This design was run with a modified .lib file in place of the original IHP SG13G2 PDK's. Gate delays, capacitances and power were changed (see the excerpt below), so these are not the results of the original IHP SG13G2. The PDK's .lef, .gds and wire RC files are unchanged.

<file path="config.mk">
export PLATFORM = ihp-sg13g2
export DESIGN_NAME = instr_sequencer
export DESIGN_NICKNAME = d
export VERILOG_FILES = /design/src/rtl/instr_seq_pkg.sv /design/src/rtl/instr_seq_perf_cnt.sv /design/src/rtl/instr_sequencer.sv
export SDC_FILE = /design/constraint.sdc
export NUM_CORES = 1
export LEC_CHECK = 0
export BUFFER_PORTS_ARGS = -buffer_cell sg13g2_buf_1
export CORE_AREA = 22 22 85 88
export DETAILED_ROUTE_END_ITERATION = 6
export DIE_AREA = 0 0 107 110
export LIB_FILES = /design/modified/sg13g2_stdcell_typ_1p20V_25C.lib
export SLEW_MARGIN = 40
export SYNTH_ARGS = -nofsm -noshare
export SYNTH_HDL_FRONTEND = slang
export SYNTH_SLANG_ARGS = --single-unit
</file>
<file path="constraint.sdc">
create_clock -name clk -period 1.31 [get_ports clk]
set_input_delay 0.131 -clock clk [delete_from_list [all_inputs] [get_ports clk]]
set_output_delay 0.131 -clock clk [all_outputs]
set_load 0.01 [all_outputs]
</file>
<file path="src/rtl/instr_seq_pkg.sv">
// Shared definitions for the multi-cycle instruction sequencer: state encoding,
// state width and default performance-counter width.
package instr_seq_pkg;

   localparam int unsigned STATE_W       = 3;
   localparam int unsigned CNT_W_DEFAULT = 32;

   typedef enum logic [STATE_W-1:0] {
      S_IDLE     = 3'd0,
      S_FETCH    = 3'd1,
      S_DECODE   = 3'd2,
      S_INDIRECT = 3'd3,
      S_EXECUTE  = 3'd4,
      S_HALTED   = 3'd5
   } state_e;

endpackage

</file>
<file path="src/rtl/instr_seq_perf_cnt.sv">
// Busy-cycle and retired-instruction counters for the instruction sequencer.
// Only instantiated when INSTR_SEQ_PERF_CNT_EN is defined.
module instr_seq_perf_cnt
   import instr_seq_pkg::*;
#(
   parameter int unsigned CNT_W = CNT_W_DEFAULT
) (
   input  logic             clk,
   input  logic             reset,
   input  logic             busy_i,
   input  logic             retire_i,
   output logic [CNT_W-1:0] cycle_cnt_o,
   output logic [CNT_W-1:0] retired_cnt_o
);

   logic [CNT_W-1:0] cycle_q, cycle_d;
   logic [CNT_W-1:0] retired_q, retired_d;

   // Both counters wrap naturally modulo 2^CNT_W.
   always_comb begin
      cycle_d   = cycle_q;
      retired_d = retired_q;
      if (busy_i)   cycle_d   = cycle_q + CNT_W'(1);
      if (retire_i) retired_d = retired_q + CNT_W'(1);
   end

   always_ff @(posedge clk) begin
      if (reset) begin
         cycle_q   <= '0;
         retired_q <= '0;
      end else begin
         cycle_q   <= cycle_d;
         retired_q <= retired_d;
      end
   end

   assign cycle_cnt_o   = cycle_q;
   assign retired_cnt_o = retired_q;

endmodule

</file>
<file path="src/rtl/instr_sequencer.sv">
// Multi-cycle instruction sequencer: FETCH/DECODE/INDIRECT/EXECUTE FSM with
// Mealy single-cycle strobes paced by mem_ready. Counters under INSTR_SEQ_PERF_CNT_EN.
module instr_sequencer
   import instr_seq_pkg::*;
#(
   parameter int unsigned CNT_W = CNT_W_DEFAULT
) (
   input  logic               clk,
   input  logic               reset,
   input  logic               run,
   input  logic               mem_ready,
   input  logic               addr_mode,
   input  logic               store,
   input  logic               halt_op,
   output logic               mem_req,
   output logic               ir_load,
   output logic               pc_en,
   output logic               acc_load_en,
   output logic               mem_we,
   output logic               busy,
   output logic [STATE_W-1:0] state,
   output logic [CNT_W-1:0]   cycle_cnt,
   output logic [CNT_W-1:0]   retired_cnt
);

   state_e state_q, state_d;

   always_ff @(posedge clk) begin
      if (reset) state_q <= S_IDLE;
      else       state_q <= state_d;
   end

   // Next state and strobes; strobes only fire on the mem_ready completion cycle.
   always_comb begin
      state_d     = state_q;
      mem_req     = 1'b0;
      ir_load     = 1'b0;
      pc_en       = 1'b0;
      acc_load_en = 1'b0;
      mem_we      = 1'b0;
      busy        = 1'b0;
      case (state_q)
         S_IDLE: begin
            if (run) state_d = S_FETCH;
         end
         S_FETCH: begin
            busy    = 1'b1;
            mem_req = 1'b1;
            if (mem_ready) begin
               ir_load = 1'b1;
               state_d = S_DECODE;
            end
         end
         S_DECODE: begin
            busy = 1'b1;
            if (halt_op)        state_d = S_HALTED;
            else if (addr_mode) state_d = S_INDIRECT;
            else                state_d = S_EXECUTE;
         end
         S_INDIRECT: begin
            busy    = 1'b1;
            mem_req = 1'b1;
            if (mem_ready) state_d = S_EXECUTE;
         end
         S_EXECUTE: begin
            busy    = 1'b1;
            mem_req = 1'b1;
            if (mem_ready) begin
               pc_en       = 1'b1;
               mem_we      = store;
               acc_load_en = ~store;
               state_d     = run ? S_FETCH : S_IDLE;
            end
         end
         S_HALTED: begin
            state_d = S_HALTED;
         end
         default: begin
            state_d = S_IDLE;
         end
      endcase
      // A reset cycle must never commit a partial instruction.
      if (reset) begin
         mem_req     = 1'b0;
         ir_load     = 1'b0;
         pc_en       = 1'b0;
         acc_load_en = 1'b0;
         mem_we      = 1'b0;
      end
   end

   assign state = state_q;

`ifdef INSTR_SEQ_PERF_CNT_EN
   instr_seq_perf_cnt #(
      .CNT_W (CNT_W)
   ) u_perf_cnt (
      .clk           (clk),
      .reset         (reset),
      .busy_i        (busy),
      .retire_i      (pc_en),
      .cycle_cnt_o   (cycle_cnt),
      .retired_cnt_o (retired_cnt)
   );
`else
   assign cycle_cnt   = '0;
   assign retired_cnt = '0;
`endif

endmodule

</file>
<file path="ihp-sg13g2_excerpts/config.mk">
# Some lines of ihp-sg13g2/config.mk
# The design's config.mk overrides what is set with ?=.
export DONT_USE_CELLS += \
sg13g2_lgcp_1 \
sg13g2_sighold \
sg13g2_slgcp_1 \
sg13g2_dfrbp_2
export IO_PLACER_V ?= Metal2
export IO_PLACER_H ?= Metal3
export MIN_ROUTING_LAYER    ?= Metal2
export MAX_ROUTING_LAYER    ?= Metal5
</file>
<file path="ihp-sg13g2_excerpts/tech.lef">
# Some lines of ihp-sg13g2/lef/sg13g2_tech.lef
LAYER Metal2
  TYPE ROUTING ;
  DIRECTION VERTICAL ;
  PITCH 0.48 ;
  WIDTH 0.20 ;
END Metal2
LAYER Metal3
  TYPE ROUTING ;
  DIRECTION HORIZONTAL ;
  PITCH 0.42 ;
  WIDTH 0.20 ;
END Metal3
LAYER Metal4
  TYPE ROUTING ;
  DIRECTION VERTICAL ;
  PITCH 0.48 ;
  WIDTH 0.20 ;
END Metal4
LAYER Metal5
  TYPE ROUTING ;
  DIRECTION HORIZONTAL ;
  PITCH 0.42 ;
  WIDTH 0.20 ;
END Metal5
# Some lines of ihp-sg13g2/lef/sg13g2_stdcell.lef
SITE CoreSite
  CLASS CORE ;
  SIZE 0.48 BY 3.78 ;
END CoreSite
</file>
<file path="ihp-sg13g2_excerpts/setRC.tcl">
# Some lines of ihp-sg13g2/setRC.tcl
# kohm/um and pF/um, for estimates until the routed wires are extracted.
set_layer_rc -layer Metal2 -resistance 2.53519E-03 -capacitance 1.69121E-04
set_layer_rc -layer Metal3 -resistance 1.54329E-03 -capacitance 1.82832E-04
set_layer_rc -layer Metal4 -resistance 6.31424E-04 -capacitance 1.66454E-04
set_layer_rc -layer Metal5 -resistance 6.84051E-04 -capacitance 8.57431E-05
set_wire_rc -signal -resistance 2.07259E-03 -capacitance 1.73072E-04
set_wire_rc -clock -resistance 2.48603E-03 -capacitance 1.44812E-04
</file>
<file path="ihp-sg13g2_excerpts/modified/cells.lib">
/* modified .lib: these are not the original PDK's values */
/* An excerpt, not the whole library; the values are the modified ones that the flow read. It holds,
   for a selection of cell families, the type with the most total area after synthesis (run 1). It
   also covers part of the worst setup path after synthesis (run 1). Delay tables are given for some
   arcs of that path, cut to the rows and columns near its slews and loads. The other tables are
   samples, cut to their first index points. Everything else is left out. */
/* /design/modified/sg13g2_stdcell_typ_1p20V_25C.lib (modified) */
library (sg13g2_stdcell_typ_1p20V_25C) {
  delay_model : table_lookup;
  capacitive_load_unit (1,pf);
  leakage_power_unit : "1pW";
  time_unit : "1ns";
  voltage_unit : "1V";
  nom_voltage : 1.2;
  power_lut_template (POWER_7x7ds1) {
    variable_1 : input_transition_time;
    variable_2 : total_output_net_capacitance;
  }
  lu_table_template (TIMING_DELAY_7x7ds1) {
    variable_1 : input_net_transition;
    variable_2 : total_output_net_capacitance;
  }
  power_lut_template (passive_POWER_7x1ds1) {
    variable_1 : input_transition_time;
  }
  cell (sg13g2_a221oi_1) {
    area : 14.5152;
    cell_leakage_power : 203.634;
    pin (Y) {
      direction : "output";
      function : "!((A1*A2)+(B1*B2)+C1)";
      max_capacitance : 0.3;
      timing () {
        related_pin : "A1";
        timing_sense : negative_unate;
        timing_type : combinational;
        cell_rise (TIMING_DELAY_7x7ds1) {
          index_1 ("0.0186, 0.0966");
          index_2 ("0.001, 0.0234");
          values ( \
            "0.109994, 0.316571", \
            "0.139191, 0.347934" \
          );
        }
      }
    }
    pin (A1) {
      direction : "input";
      capacitance : 0.00284789;
      rise_capacitance : 0.0028236;
      fall_capacitance : 0.00287218;
    }
    pin (A2) {
      direction : "input";
      capacitance : 0.00288237;
      rise_capacitance : 0.00292873;
      fall_capacitance : 0.00283602;
    }
    pin (B1) {
      direction : "input";
      capacitance : 0.00280755;
      rise_capacitance : 0.00279956;
      fall_capacitance : 0.00281554;
    }
    pin (B2) {
      direction : "input";
      capacitance : 0.00289977;
      rise_capacitance : 0.00296184;
      fall_capacitance : 0.0028377;
    }
    pin (C1) {
      direction : "input";
      capacitance : 0.00274166;
      rise_capacitance : 0.00281604;
      fall_capacitance : 0.00266729;
    }
  }
  cell (sg13g2_and2_1) {
    area : 9.072;
    cell_leakage_power : 136.234;
    pin (X) {
      direction : "output";
      function : "(A*B)";
      max_capacitance : 0.3;
      timing () {
        related_pin : "A";
        timing_sense : positive_unate;
        timing_type : combinational;
        cell_rise (TIMING_DELAY_7x7ds1) {
          index_1 ("0.0186, 0.0966, 0.174");
          index_2 ("0.001, 0.0234");
          values ( \
            "0.0576788, 0.117521", \
            "0.0856839, 0.146373", \
            "0.104062, 0.16547" \
          );
        }
      }
    }
    pin (A) {
      direction : "input";
      capacitance : 0.00205947;
      rise_capacitance : 0.00206094;
      fall_capacitance : 0.002058;
    }
    pin (B) {
      direction : "input";
      capacitance : 0.00205426;
      rise_capacitance : 0.0020975;
      fall_capacitance : 0.00201102;
    }
  }
  cell (sg13g2_buf_1) {
    area : 7.2576;
    cell_leakage_power : 97.079;
    pin (X) {
      direction : "output";
      function : "A";
      max_capacitance : 0.3;
      internal_power () {
        related_pin : "A";
        rise_power (POWER_7x7ds1) {
          index_1 ("0.0186, 0.0966, 0.174");
          index_2 ("0.001, 0.0234");
          values ( \
            "0.0034858, 0.0037359", \
            "0.00332026, 0.00352526", \
            "0.00334343, 0.00349382" \
          );
        }
      }
    }
    pin (A) {
      direction : "input";
      capacitance : 0.00174281;
      rise_capacitance : 0.0017654;
      fall_capacitance : 0.00172022;
    }
  }
  cell (sg13g2_buf_16) {
    area : 45.36;
    pin (X) {
      direction : "output";
      function : "A";
      max_capacitance : 4.8;
      timing () {
        related_pin : "A";
        timing_sense : positive_unate;
        timing_type : combinational;
        cell_fall (TIMING_DELAY_7x7ds1) {
          index_1 ("0.0186, 0.0966");
          index_2 ("0.001, 0.3744");
          values ( \
            "0.0694352, 0.142516", \
            "0.110173, 0.184677" \
          );
        }
      }
    }
    pin (A) {
      direction : "input";
      capacitance : 0.0131284;
      rise_capacitance : 0.0133486;
      fall_capacitance : 0.0129083;
    }
  }
  cell (sg13g2_dfrbpq_1) {
    area : 48.9888;
    cell_leakage_power : 433.939;
    pin (Q) {
      direction : "output";
      function : "IQ";
      max_capacitance : 0.3;
      timing () {
        related_pin : "CLK";
        timing_sense : non_unate;
        timing_type : rising_edge;
        cell_fall (TIMING_DELAY_7x7ds1) {
          index_1 ("0.0186, 0.0966");
          index_2 ("0.001, 0.0234");
          values ( \
            "0.124971, 0.169386", \
            "0.155434, 0.199951" \
          );
        }
      }
    }
    pin (CLK) {
      direction : "input";
      capacitance : 0.00299125;
      rise_capacitance : 0.0032069;
      fall_capacitance : 0.00273967;
      internal_power () {
        rise_power (passive_POWER_7x1ds1) {
          index_1 ("0.0186, 0.0966");
          values ( \
            "0.0082851, 0.00799537" \
          );
        }
      }
    }
    pin (D) {
      direction : "input";
      capacitance : 0.00153319;
      rise_capacitance : 0.00152229;
      fall_capacitance : 0.0015441;
    }
    pin (RESET_B) {
      direction : "input";
      capacitance : 0.00549359;
      rise_capacitance : 0.00550432;
      fall_capacitance : 0.00548465;
    }
    ff (IQ,IQN) {
      clear : "RESET_B'";
      clocked_on : "CLK";
      next_state : "D";
    }
  }
  cell (sg13g2_inv_1) {
    area : 5.4432;
    cell_leakage_power : 39.692;
    pin (Y) {
      direction : "output";
      function : "!(A)";
      max_capacitance : 0.3;
      timing () {
        related_pin : "A";
        timing_sense : negative_unate;
        timing_type : combinational;
        cell_rise (TIMING_DELAY_7x7ds1) {
          index_1 ("0.0186, 0.0966");
          index_2 ("0.001, 0.0234");
          values ( \
            "0.0197421, 0.081501", \
            "0.0382401, 0.122284" \
          );
        }
      }
    }
    pin (A) {
      direction : "input";
      capacitance : 0.00229396;
      rise_capacitance : 0.00233536;
      fall_capacitance : 0.00225257;
    }
  }
  cell (sg13g2_mux2_2) {
    area : 19.9584;
    cell_leakage_power : 377.336;
    pin (X) {
      direction : "output";
      function : "(!S*A0)+(S*A1)";
      max_capacitance : 0.6;
      timing () {
        related_pin : "A0";
        timing_sense : positive_unate;
        timing_type : combinational;
        cell_rise (TIMING_DELAY_7x7ds1) {
          index_1 ("0.0186, 0.0966");
          index_2 ("0.001, 0.0468, 0.078");
          values ( \
            "0.094512, 0.17615, 0.222573", \
            "0.134073, 0.216181, 0.262527" \
          );
        }
      }
    }
    pin (A0) {
      direction : "input";
      capacitance : 0.00235627;
      rise_capacitance : 0.00238982;
      fall_capacitance : 0.00232271;
    }
    pin (A1) {
      direction : "input";
      capacitance : 0.00244398;
      rise_capacitance : 0.00247765;
      fall_capacitance : 0.00241031;
    }
    pin (S) {
      direction : "input";
      capacitance : 0.00428585;
      rise_capacitance : 0.00432531;
      fall_capacitance : 0.00424639;
    }
  }
  cell (sg13g2_nand2b_1) {
    area : 9.072;
    cell_leakage_power : 96.4635;
    pin (Y) {
      direction : "output";
      function : "!(!A_N*B)";
      max_capacitance : 0.3;
      internal_power () {
        related_pin : "B";
        rise_power (POWER_7x7ds1) {
          index_1 ("0.0186, 0.0966, 0.174");
          index_2 ("0.001, 0.0234");
          values ( \
            "0.00144633, 0.00155472", \
            "0.00134391, 0.00146134", \
            "0.00143622, 0.00141863" \
          );
        }
      }
    }
    pin (A_N) {
      direction : "input";
      capacitance : 0.00224218;
      rise_capacitance : 0.0022721;
      fall_capacitance : 0.00221226;
    }
    pin (B) {
      direction : "input";
      capacitance : 0.00302537;
      rise_capacitance : 0.00314371;
      fall_capacitance : 0.00290704;
    }
  }
  cell (sg13g2_nand2b_2) {
    area : 14.5152;
    pin (Y) {
      direction : "output";
      function : "!(!A_N*B)";
      max_capacitance : 0.6;
      timing () {
        related_pin : "A_N";
        timing_sense : positive_unate;
        timing_type : combinational;
        cell_fall (TIMING_DELAY_7x7ds1) {
          index_1 ("0.0186, 0.0966");
          index_2 ("0.001, 0.0468, 0.078");
          values ( \
            "0.0884243, 0.197645, 0.267723", \
            "0.128506, 0.237963, 0.308131" \
          );
        }
      }
    }
    pin (A_N) {
      direction : "input";
      capacitance : 0.00219968;
      rise_capacitance : 0.00223209;
      fall_capacitance : 0.00216728;
    }
    pin (B) {
      direction : "input";
      capacitance : 0.00561566;
      rise_capacitance : 0.00570838;
      fall_capacitance : 0.00552294;
    }
  }
  cell (sg13g2_nor2b_1) {
    area : 9.072;
    cell_leakage_power : 148.494;
    pin (Y) {
      direction : "output";
      function : "!(A+!B_N)";
      max_capacitance : 0.3;
      timing () {
        related_pin : "B_N";
        timing_sense : positive_unate;
        timing_type : combinational;
        cell_rise (TIMING_DELAY_7x7ds1) {
          index_1 ("0.0186, 0.0966, 0.174");
          index_2 ("0.001, 0.0234, 0.039");
          values ( \
            "0.0654204, 0.184911, 0.266625", \
            "0.0959404, 0.215656, 0.297621", \
            "0.11556, 0.235441, 0.317375" \
          );
        }
      }
    }
    pin (A) {
      direction : "input";
      capacitance : 0.00248496;
      rise_capacitance : 0.00254777;
      fall_capacitance : 0.00242214;
    }
    pin (B_N) {
      direction : "input";
      capacitance : 0.00192604;
      rise_capacitance : 0.00195171;
      fall_capacitance : 0.00190038;
    }
  }
  cell (sg13g2_nor4_2) {
    area : 21.7728;
    pin (Y) {
      direction : "output";
      function : "!(A+B+C+D)";
      max_capacitance : 0.6;
      timing () {
        related_pin : "D";
        timing_sense : negative_unate;
        timing_type : combinational;
        cell_rise (TIMING_DELAY_7x7ds1) {
          index_1 ("0.0186, 0.0966");
          index_2 ("0.001, 0.0468");
          values ( \
            "0.056662, 0.309322", \
            "0.0787489, 0.332633" \
          );
        }
      }
    }
    pin (A) {
      direction : "input";
      capacitance : 0.00489505;
      rise_capacitance : 0.0048385;
      fall_capacitance : 0.00495159;
    }
    pin (B) {
      direction : "input";
      capacitance : 0.00485959;
      rise_capacitance : 0.00484484;
      fall_capacitance : 0.00487432;
    }
    pin (C) {
      direction : "input";
      capacitance : 0.00482125;
      rise_capacitance : 0.00484513;
      fall_capacitance : 0.00479737;
    }
    pin (D) {
      direction : "input";
      capacitance : 0.00470387;
      rise_capacitance : 0.00486088;
      fall_capacitance : 0.00454687;
    }
  }
  cell (sg13g2_o21ai_1) {
    area : 9.072;
    cell_leakage_power : 138.038;
    pin (Y) {
      direction : "output";
      function : "!((A1+A2)*B1)";
      max_capacitance : 0.3;
      timing () {
        related_pin : "A1";
        timing_sense : negative_unate;
        timing_type : combinational;
        cell_rise (TIMING_DELAY_7x7ds1) {
          index_1 ("0.0186, 0.0966");
          index_2 ("0.001, 0.0234, 0.039");
          values ( \
            "0.0501311, 0.16772, 0.248238", \
            "0.0715112, 0.192024, 0.272754" \
          );
        }
      }
    }
    pin (A1) {
      direction : "input";
      capacitance : 0.00252866;
      rise_capacitance : 0.00259813;
      fall_capacitance : 0.00245919;
    }
    pin (A2) {
      direction : "input";
      capacitance : 0.00250545;
      rise_capacitance : 0.00264566;
      fall_capacitance : 0.00236525;
    }
    pin (B1) {
      direction : "input";
      capacitance : 0.00240722;
      rise_capacitance : 0.00247472;
      fall_capacitance : 0.00233973;
    }
  }
  cell (sg13g2_or3_1) {
    area : 12.7008;
    cell_leakage_power : 143.869;
    pin (X) {
      direction : "output";
      function : "(A+B+C)";
      max_capacitance : 0.3;
      timing () {
        related_pin : "A";
        timing_sense : positive_unate;
        timing_type : combinational;
        cell_rise (TIMING_DELAY_7x7ds1) {
          index_1 ("0.0186, 0.0966");
          index_2 ("0.001, 0.0234");
          values ( \
            "0.0542274, 0.111045", \
            "0.0885713, 0.145721" \
          );
        }
      }
    }
    pin (A) {
      direction : "input";
      capacitance : 0.0022051;
      rise_capacitance : 0.00221409;
      fall_capacitance : 0.00219611;
    }
    pin (B) {
      direction : "input";
      capacitance : 0.00214849;
      rise_capacitance : 0.00217972;
      fall_capacitance : 0.00211725;
    }
    pin (C) {
      direction : "input";
      capacitance : 0.00204262;
      rise_capacitance : 0.00212448;
      fall_capacitance : 0.00196076;
    }
  }
  cell (sg13g2_tiehi) {
    area : 7.2576;
    cell_leakage_power : 40.0656;
    pin (L_HI) {
      direction : "output";
      function : "1";
    }
  }
  cell (sg13g2_xnor2_1) {
    area : 14.5152;
    cell_leakage_power : 130.494;
    pin (Y) {
      direction : "output";
      function : "!(A^B)";
      max_capacitance : 0.3;
      timing () {
        related_pin : "A";
        timing_sense : non_unate;
        timing_type : combinational;
        cell_rise (TIMING_DELAY_7x7ds1) {
          index_1 ("0.0186, 0.0966");
          index_2 ("0.001, 0.0234, 0.039");
          values ( \
            "0.0538521, 0.184551, 0.273584", \
            "0.0811184, 0.216397, 0.30579" \
          );
        }
      }
    }
    pin (A) {
      direction : "input";
      capacitance : 0.00427256;
      rise_capacitance : 0.00429778;
      fall_capacitance : 0.00424734;
    }
    pin (B) {
      direction : "input";
      capacitance : 0.00386712;
      rise_capacitance : 0.0038833;
      fall_capacitance : 0.00385093;
    }
  }
}
</file>
Results with the modified .lib:
# The excerpt's cells in the synthesized netlist (run 1)
[synth_cell_usage]
columns = ["cell_type", "n", "total_area_um2"]
rows = [
  ["buf_1", 64, 464.5],
  ["dfrbpq_1", 3, 147.0],
  ["buf_16", 1, 45.4],
  ["nand2b_1", 4, 36.3],
  ["nor2b_1", 3, 27.2],
  ["nor4_2", 1, 21.8],
  ["mux2_2", 1, 20.0],
  ["a221oi_1", 1, 14.5],
  ["nand2b_2", 1, 14.5],
  ["xnor2_1", 1, 14.5],
  ["or3_1", 1, 12.7],
  ["inv_1", 2, 10.9],
  ["and2_1", 1, 9.1],
  ["o21ai_1", 1, 9.1],
  ["tiehi", 1, 7.3],
  ["other types (11)", 16, 172.3],
  ["all cells", 102, 1026.9],
]

# Worst setup path after synthesis (run 1), arc by arc
# OpenSTA, ideal clock, no wires.
[synth_path_start]
path_type = "register to output"
launch_clk_at_ns = 0.0000
[synth_arcs]
columns = ["cell_type", "pins", "edges", "input_slew_ns", "load_pF", "arc_delay_ns", "out_arrival_ns"]
rows = [
  ["dfrbpq_1", "CLK to Q", "rise to fall", 0.0000, 0.0229, 0.1611, 0.1611],
  ["buf_16", "A to X", "fall to fall", 0.0626, 0.0245, 0.0971, 0.2582],
  ["nand2b_2", "A_N to Y", "fall to fall", 0.0243, 0.0123, 0.1182, 0.3764],
  ["nor4_2", "D to Y", "fall to rise", 0.0544, 0.0140, 0.1389, 0.5154],
  ["nor2b_1", "B_N to Y", "rise to rise", 0.1636, 0.0100, 0.1611, 0.6764],
]
[synth_path_end]
arrival_time_ns = 0.6764
required_ns = 1.1790
slack_ns = 0.5026

Results with the modified .lib:
==> results_dict.tcl, run 1 <==
set metrics [dict create \
    cts_hold_buffers 0 \
    wl_metal4_um 0 \
    clockRootBuffer "buf_2" \
    post-cts-setup-buffers 0 \
    syn_avg_cell_area_um2 10.07 \
    die_w_um 107 \
    slew_headroom_pct 94.20 \
    die_area_mm2 0.01177 \
    synthTopCellsByArea "buf_1 (45%), dfrbpq_1 (14%), buf_16 (4.4%), nand2b_1 (3.5%), nor2b_1 (2.7%)" \
    antenna_cells 0 \
    cts_buffer_depth 2 \
    wl_metal3_mm 1.120 \
    drc 0 \
    yosysSeqAreaShare_pct 14.31 \
    htreeDepth 1 \
    pre_cts_slack_ns 0.4716 \
    num-nets-final 130 \
    layout_commonest_cell "tielo" \
    grt_pass1_vias 431 \
    core_mm2 0.004041 \
    io_pins 80 \
    setup_viol 0 \
    synth_top_area_cell "buf_1" \
    grt_antenna_before_repair 0 \
    dp_hpwl_mm 2.657 \
    synth.distinct_cells 26 \
    yosysWarnings 1 \
    power_density_mw_per_mm2 239.8 \
    critical_path_required_ns 1.18 \
    syn_area_mm2 0.001027 \
    finalSetupTns_ns 0 \
    worstPathMaxFanout 6 \
    tightestPinTransition_ns 0.1455 \
    antenna_left 0 \
    clkTransAtPathRegs_ns 0.04 \
    via_count 386 \
    grt_max_degree 9 \
    drtIter0Drc 10 \
    end_kind "output pin" \
    rsz0062_at_grt "no" \
    fmax_mhz 1050 \
    cts-resized-gates 0 \
    timing.final.crit_share_pct 72.71 \
    grt.total_usage_pct 3.415 \
    clock_sinks 3 \
    insertion_delay_ns 0.15 \
    metal2_length_mm 1.794 \
    fin_util_pct 27.93 \
    drv_fanout 0 \
    routedWlPerCell_um 23.89 \
    netlist_instances 102 \
    min_period_ns 0.9525 \
    synth.top_cell.area_share_pct 45.23 \
    start_kind "flip-flop" \
    hold_class "input pin to flip-flop" \
    drt-pass1-iter-count 3 \
    drt-vias-per-instance 3.164 \
    maxCapViolations 0 \
    path_class "flip-flop to output pin" \
    rows 17 \
    p_leak_nw 127.2 \
    fp.dieH_um 110 \
    synthToLayoutAreaGrowth_pct 9.894 \
    grt-ovfl-total 0 \
    drive_above_1_share_pct 5.738 \
    timing.final.ws_setup_ns 0.3575 \
    final_cell_mix "tielo (64), buf_1 (18), nand2b_1 (4)" \
    numPortBuffers 15 \
    cts_tree "built" \
    tap_cells 0 \
    crit_arrival_ns 0.82 \
    peakVddDrop_mv 0.4765 \
    n_fill_cell 290 \
    grt_pass1_wl_mm 3.996 \
    largest_reg_flops 3 \
    ys_seq_elements 3 \
    status "finished clean" \
    drt_wl_total_mm 2.915 \
    final_hold_viol_count 0 \
    gp_congestion 0.5604 \
    cts_inserted_buffers 3 \
    start_util_pct 25.42 \
    slew_viol_final 0 \
    finClkSkew_ns 0.005658 \
]
## final cells by class
type | instances | area, µm² | share of cell area, %
flip-flops and latches | 3 | 147.0 | 13.02
inverters | 2 | 10.89 | 0.9646
multi-input cells | 28 | 312.1 | 27.65
repair buffers | 18 | 130.6 | 11.58
clock buffers | 4 | 41.73 | 3.698
tie cells | 67 | 486.3 | 43.09
## worst max-delay path: stages, from the launching register on
cell	delay, ns
dfrbpq_1	0.17
nand2b_2	0.15
nor4_2	0.13
nor2b_1	0.11
buf_1	0.10
## cell families (layout without fill, tap and decap cells)
group	count (synthesis)	in the layout	synth area share (%)
buffers and inverters	69	24	53.89
AND/OR/NAND/NOR	21	21	21.38
AO/OA/AOI/OAI	4	4	4.237
flip-flops	3	3	14.31
other	2	67	1.413
XOR/XNOR	2	2	2.827
multiplexers	1	1	1.944
## synth_stat cells
cell,n
buf_1,64
nand2b_1,4
dfrbpq_1,3
nor2b_1,3
nor3_1,3
inv_1,2
nand3b_1,2
nor2_1,2
nor4_1,2
a21oi_1,1
a221oi_1,1
a22oi_1,1
and2_1,1
buf_16,1
buf_2,1
buf_8,1
mux2_2,1
nand2b_2,1
nor4_2,1
o21ai_1,1
or2_1,1
or3_1,1
tiehi,1
tielo,1
xnor2_1,1
xor2_1,1
## path summary, 6_finish.rpt
| kind | slack [ns] | depth (start not counted) | to | from |
|---|---|---|---|---|
| hold reg to reg | 0.31 | 1 | state[0]$_SDFFE_PP0P_ | state[1]$_SDFFE_PP0P_ |
| setup reg to reg | 0.56 | 4 | state[0]$_SDFFE_PP0P_ | state[0]$_SDFFE_PP0P_ |
| hold / removal | 0.20 | 3 | state[0]$_SDFFE_PP0P_ | run |
| setup / recovery | 0.36 | 4 | acc_load_en | state[1]$_SDFFE_PP0P_ |
## metrics by stage
step	std cells	hold slack, ns	area (µm²)	power, W
detailed placement	118	0.3017	1087	0.0001878
global route	122	0.2182	1129	0.0002943
global placement	118	0.3082	1087	0.0001878
floorplan	167	0.1802	1499	0.0001994
CTS	122	0.1952	1129	0.0002622
finish	122	0.1955	1129	0.0002707
## routing by layer
| metal | GRT usage [%] | vias up | part of all wire [%] |
|---|---|---|---|
| Metal5 | 0 | - | 0 |
| Metal4 | 0 | 0 | 0 |
| Metal3 | 4.777 | 0 | 38 |
| Metal2 | 9.395 | 156 | 62 |
| Metal1 | - | 230 | - |
## power by group
| part | switching [W] | total, W | internal [W] |
|---|---|---|---|
| sequential | 0.00000492 | 0.000104 | 0.0000988 |
| clock | 0.0000293 | 0.0000733 | 0.0000438 |
| combinational | 0.0000741 | 0.0000937 | 0.0000195 |
| total | 0.000108 | 0.000271 | 0.000162 |
(Power assumes the default switching activity.)
==> inputs of run 2 (changes only) <==
==> constraint.sdc (replaced) <==
create_clock -name clk -period 0.9 [get_ports clk]
set_input_delay 0.09 -clock clk [delete_from_list [all_inputs] [get_ports clk]]
set_output_delay 0.09 -clock clk [all_outputs]
set_load 0.01 [all_outputs]
Results with the modified .lib:
==> results_dict.tcl, run 2 (synthesis gave the netlist of run 1 again) <==
set metrics [dict create \
    clockRootBuffer "buf_2" \
    largest_reg_flops 3 \
    setup_viol 0 \
    placed_area_mm2 0.001101 \
    cts_tree "built" \
    timing.rr.end "state[0]$_SDFFE_PP0P_" \
    drtIter0Drc 18 \
    n_fill_cell 305 \
    p_leak_nw 123.1 \
    sw_frac_of_total_pct 39.36 \
    final_cell_area_mm2 0.001174 \
    grt-ovfl-total 0 \
    slew_headroom_pct 94.47 \
    hold_end "state[0]$_SDFFE_PP0P_" \
    fmax_mhz 1162 \
    p_int_w 0.0002385 \
    reg2reg_depth 4 \
    crit_slowest_cell "dfrbpq_1" \
    synthToLayoutAreaGrowth_pct 14.31 \
    tap_cells 0 \
    rrSetupSlack_ns 0.19 \
    seqPwrFrac_pct 38.2 \
    status "finished clean" \
    power_density_mw_per_mm2 335.3 \
    grt.total_usage_pct 3.397 \
    whs_ns 0.1371 \
    layout_commonest_cell "tielo" \
    critical_path_required_ns 0.81 \
    drt-vias-per-instance 3.157 \
    crit_start "state[1]$_SDFFE_PP0P_" \
    via_count 401 \
    min_period_ns 0.8609 \
    p_clk_share_pct 26.6 \
    rsz0062_at_grt "yes" \
    end_kind "output pin" \
    fp.dieH_um 110 \
    antenna_left 0 \
    rows 17 \
    crit_arrival_ns 0.77 \
    numPortBuffers 15 \
    drive_above_1_share_pct 9.449 \
    finalSetupTns_ns 0 \
    die_w_um 107 \
    drt_wl_total_mm 2.901 \
    clkTransAtPathRegs_ns 0.03 \
    cts_buffer_depth 2 \
    antenna_cells 0 \
    maxCapViolations 0 \
    start_kind "flip-flop" \
    grt_antenna_before_repair 0 \
    io_pins 80 \
    switchingPower_w 0.0001549 \
    routedWlPerCell_um 22.84 \
    cts_inserted_buffers 3 \
    insertion_delay_ns 0.15 \
    path_class "flip-flop to output pin" \
    cpLargestDelayFamily "buffers and inverters" \
    grt_pass1_wl_mm 3.880 \
    crit_chain "nand2b_2, buf_1, mux2_2, nor2_1, buf_2" \
    dp_hpwl_mm 2.672 \
    max_stage_delay_ns 0.14 \
    combPwrFrac_pct 35.2 \
    peakVddDrop_mv 4.734 \
    die_area_mm2 0.01177 \
    final_cell_mix "tielo (64), buf_1 (18), buf_2 (8)" \
    start_util_pct 25.42 \
    worstHoldPathCells 3 \
    cts_hold_buffers 0 \
    tightestPinTransition_ns 0.1386 \
    htreeDepth 1 \
    finClkSkew_ns 0.002965 \
    drt-pass1-iter-count 3 \
    final_hold_viol_count 0 \
    core_mm2 0.004041 \
    min_from "run" \
    timing.final.crit_share_pct 95.66 \
    gp_congestion 0.5616 \
    hold_class "input pin to flip-flop" \
    drv_fanout 0 \
    cp_num_buf_inv 2 \
    worstPathMaxFanout 2 \
    grt_pass1_vias 437 \
    num-nets-final 135 \
    drc 0 \
    slew_viol_final 0 \
    r2r-start "state[1]$_SDFFE_PP0P_" \
    grt_max_degree 9 \
    clock_sinks 3 \
]
[run 2: changes by cell type in the layout (fill, tap and decap cells not counted), sizes merged]
cell  delta
buf      +5
[run 2: metal layers]
layer,wire length [µm],track usage [%],vias up
Metal2,1751,9.395,160
Metal4,0,0,0
Metal5,0,0,-
Metal3,1150,4.713,0
Metal1,-,-,241
[run 2: power by group through the flow]
stage	clock network (W)	logic, W	registers, W
after global placement	0	0.000122	0.000153
after detailed placement	0	0.000121	0.000152
after CTS	0.000107	0.000122	0.000151
after floorplan	0	0.000140	0.000150
after global routing	0.000115	0.000161	0.000152
final	0.000105	0.000139	0.000150
[run 2: area by class of cell]
cell class / count / area, µm² / area share, %
clock buffers: 4 / 41.73 / 3.555
inverters: 2 / 10.89 / 0.9274
multi-input cells: 28 / 312.1 / 26.58
flip-flops and latches: 3 / 147.0 / 12.52
tie cells: 67 / 486.3 / 41.42
repair buffers: 23 / 176.0 / 14.99
[run 2: worst max-delay path by stage]
stage                     depth (start not counted)     endpoint  slack, ns
after global routing                              4  acc_load_en      -0.03
after global placement                            4  acc_load_en       0.18
after detailed placement                          4  acc_load_en       0.17
after CTS                                         4  acc_load_en      0.006
after floorplan                                   4  acc_load_en       0.13
final                                             5      mem_req       0.04
[run 2: timing repair]
action	in CTS	in global routing
setup endpoints to repair	0	4
resized for setup	0	5
setup buffers	0	3
[run 2: worst min-delay path, delay by kind of cell]
| kind | cells | cell delay [ns] |
|---|---|---|
| buffers and inverters | 1 | 0.05 |
| AO/OA/AOI/OAI | 2 | 0.12 |
[run 2: stage by stage]
stage | total power, W | util (%) | worst slack, ns | instances
2_1_floorplan | 0.0002903 | - | 0.1336 | 167
3_3_place_gp | 0.0002747 | 27.26 | 0.1789 | 120
3_5_place_dp | 0.0002736 | 27.26 | 0.1734 | 120
4_1_cts | 0.0003800 | 28.29 | 0.005807 | 124
5_1_grt | 0.0004285 | 29.05 | -0.03139 | 127
6_report | 0.0003936 | 29.05 | 0.03909 | 127
==> inputs of run 3 (changes only) <==
==> constraint.sdc (replaced) <==
create_clock -name clk -period 1.1 [get_ports clk]
set_input_delay 0.11 -clock clk [delete_from_list [all_inputs] [get_ports clk]]
set_output_delay 0.11 -clock clk [all_outputs]
set_load 0.01 [all_outputs]
Results with the modified .lib:
==> results_dict.tcl, run 3 (synthesis gave the netlist of run 1 again) <==
set metrics [dict create \
    timing.final.crit_share_pct 83.01 \
    grt-ovfl-total 0 \
    whs_ns 0.1540 \
    routedWlPerCell_um 23.27 \
    grt_max_degree 9 \
    drive_above_1_share_pct 5.738 \
    grt_pass1_vias 448 \
    max_stage_delay_ns 0.16 \
    place_inst 118 \
    crit_slowest_cell "dfrbpq_1" \
    peakVddDrop_mv 0.3268 \
    drtIter0Drc 9 \
    rsz0062_at_grt "no" \
    grt_antenna_before_repair 0 \
    numPortBuffers 15 \
    cts_buffer_depth 2 \
    clkTransAtPathRegs_ns 0.03 \
    die_area_mm2 0.01177 \
    layout_commonest_cell "tielo" \
    drc 0 \
    antenna_left 0 \
    setup_viol 0 \
    slew_headroom_pct 94.43 \
    finalSetupTns_ns 0 \
    slew_viol_final 0 \
    final_hold_viol_count 0 \
    reg2reg_depth 4 \
    start_kind "flip-flop" \
    grt_pass1_wl_mm 3.952 \
    hold_class "input pin to flip-flop" \
    path_class "flip-flop to output pin" \
    maxCapViolations 0 \
    post-cts-setup-buffers 0 \
    final_cells 122 \
    htreeDepth 1 \
    clockRootBuffer "buf_2" \
    drt-pass1-iter-count 2 \
    end_kind "output pin" \
    core_mm2 0.004041 \
    cts_inserted_buffers 3 \
    crit_chain "nand2b_2, nor4_2, nor2b_1, buf_1" \
    worstPathMaxFanout 5 \
    min_period_ns 0.9131 \
    drt-vias-per-instance 3.107 \
    largest_reg_flops 3 \
    tap_cells 0 \
    drt_wl_total_mm 2.839 \
    metal2_length_mm 1.722 \
    cts_hold_buffers 0 \
    cts-resized-gates 0 \
    finClkSkew_ns 0.003840 \
    fmax_mhz 1095 \
    synthToLayoutAreaGrowth_pct 9.894 \
    power_density_mw_per_mm2 283.8 \
    final_cell_mix "tielo (64), buf_1 (18), nand2b_1 (4)" \
    num-nets-final 130 \
    io_pins 80 \
    worstHoldPathCells 3 \
    die_w_um 107 \
    fp.dieH_um 110 \
    grt.total_usage_pct 3.379 \
    start_util_pct 25.42 \
    wl_metal4_um 0 \
    via_count 379 \
    antenna_cells 0 \
    crit_arrival_ns 0.80 \
    p_leak_nw 126.9 \
    insertion_delay_ns 0.15 \
    drv_fanout 0 \
    clock_sinks 3 \
    wl_metal3_mm 1.117 \
    dp_hpwl_mm 2.664 \
    gp_congestion 0.5622 \
    rows 17 \
    tightestPinTransition_ns 0.1396 \
    critical_path_required_ns 0.99 \
    status "finished clean" \
    cts_tree "built" \
]
==> run 3: cell count changes in the layout (fill, tap and decap cells not counted) <==
cell / delta
buf_2: -5
==> run 3: worst paths after layout <==
path                               from                     to  slack [ns]
setup / recovery  state[1]$_SDFFE_PP0P_            acc_load_en        0.19
hold reg to reg   state[0]$_SDFFE_PP0P_  state[1]$_SDFFE_PP0P_        0.33
hold / removal                      run  state[0]$_SDFFE_PP0P_        0.15
setup reg to reg  state[2]$_SDFFE_PP0P_  state[2]$_SDFFE_PP0P_        0.38
==> run 3: metrics by stage <==
step	setup slack (ns)	cell area, µm²	util [%]	power (W)
2_1_floorplan	0.3136	1499	-	0.0002375
3_3_place_gp	0.3026	1087	26.90	0.0002231
3_5_place_dp	0.3064	1087	26.90	0.0002227
4_1_cts	0.1612	1129	27.93	0.0003108
5_1_grt	0.1054	1129	27.93	0.0003506
6_report	0.1869	1129	27.93	0.0003203
==> run 3: metal layers <==
metal / track usage (%) / part of all wire [%]
Metal3: 4.650 / 39
Metal4: 0 / 0
Metal2: 9.395 / 61
Metal5: 0 / 0
==> run 3: layout make-up <==
cell class                 instances  area [µm²]
clock buffer                       4       41.73
inverter                           2       10.89
multi-input combinational         28       312.1
sequential                         3       147.0
timing repair buffer              18       130.6
tie                               67       486.3
fill                             294        2912
==> run 3: critical path, delay by kind of cell, from the launching register on <==
family                 cells  cell delay, ns
buffers and inverters      1            0.10
DFF                        1            0.16
and+or+nand+nor            3            0.39
==> run 3: where the power goes <==
group | switching [W] | total (W) | internal [W]
combinational | 0.0000861 | 0.000109 | 0.0000233
sequential | 0.00000647 | 0.000124 | 0.000118
clock | 0.0000344 | 0.0000867 | 0.0000522
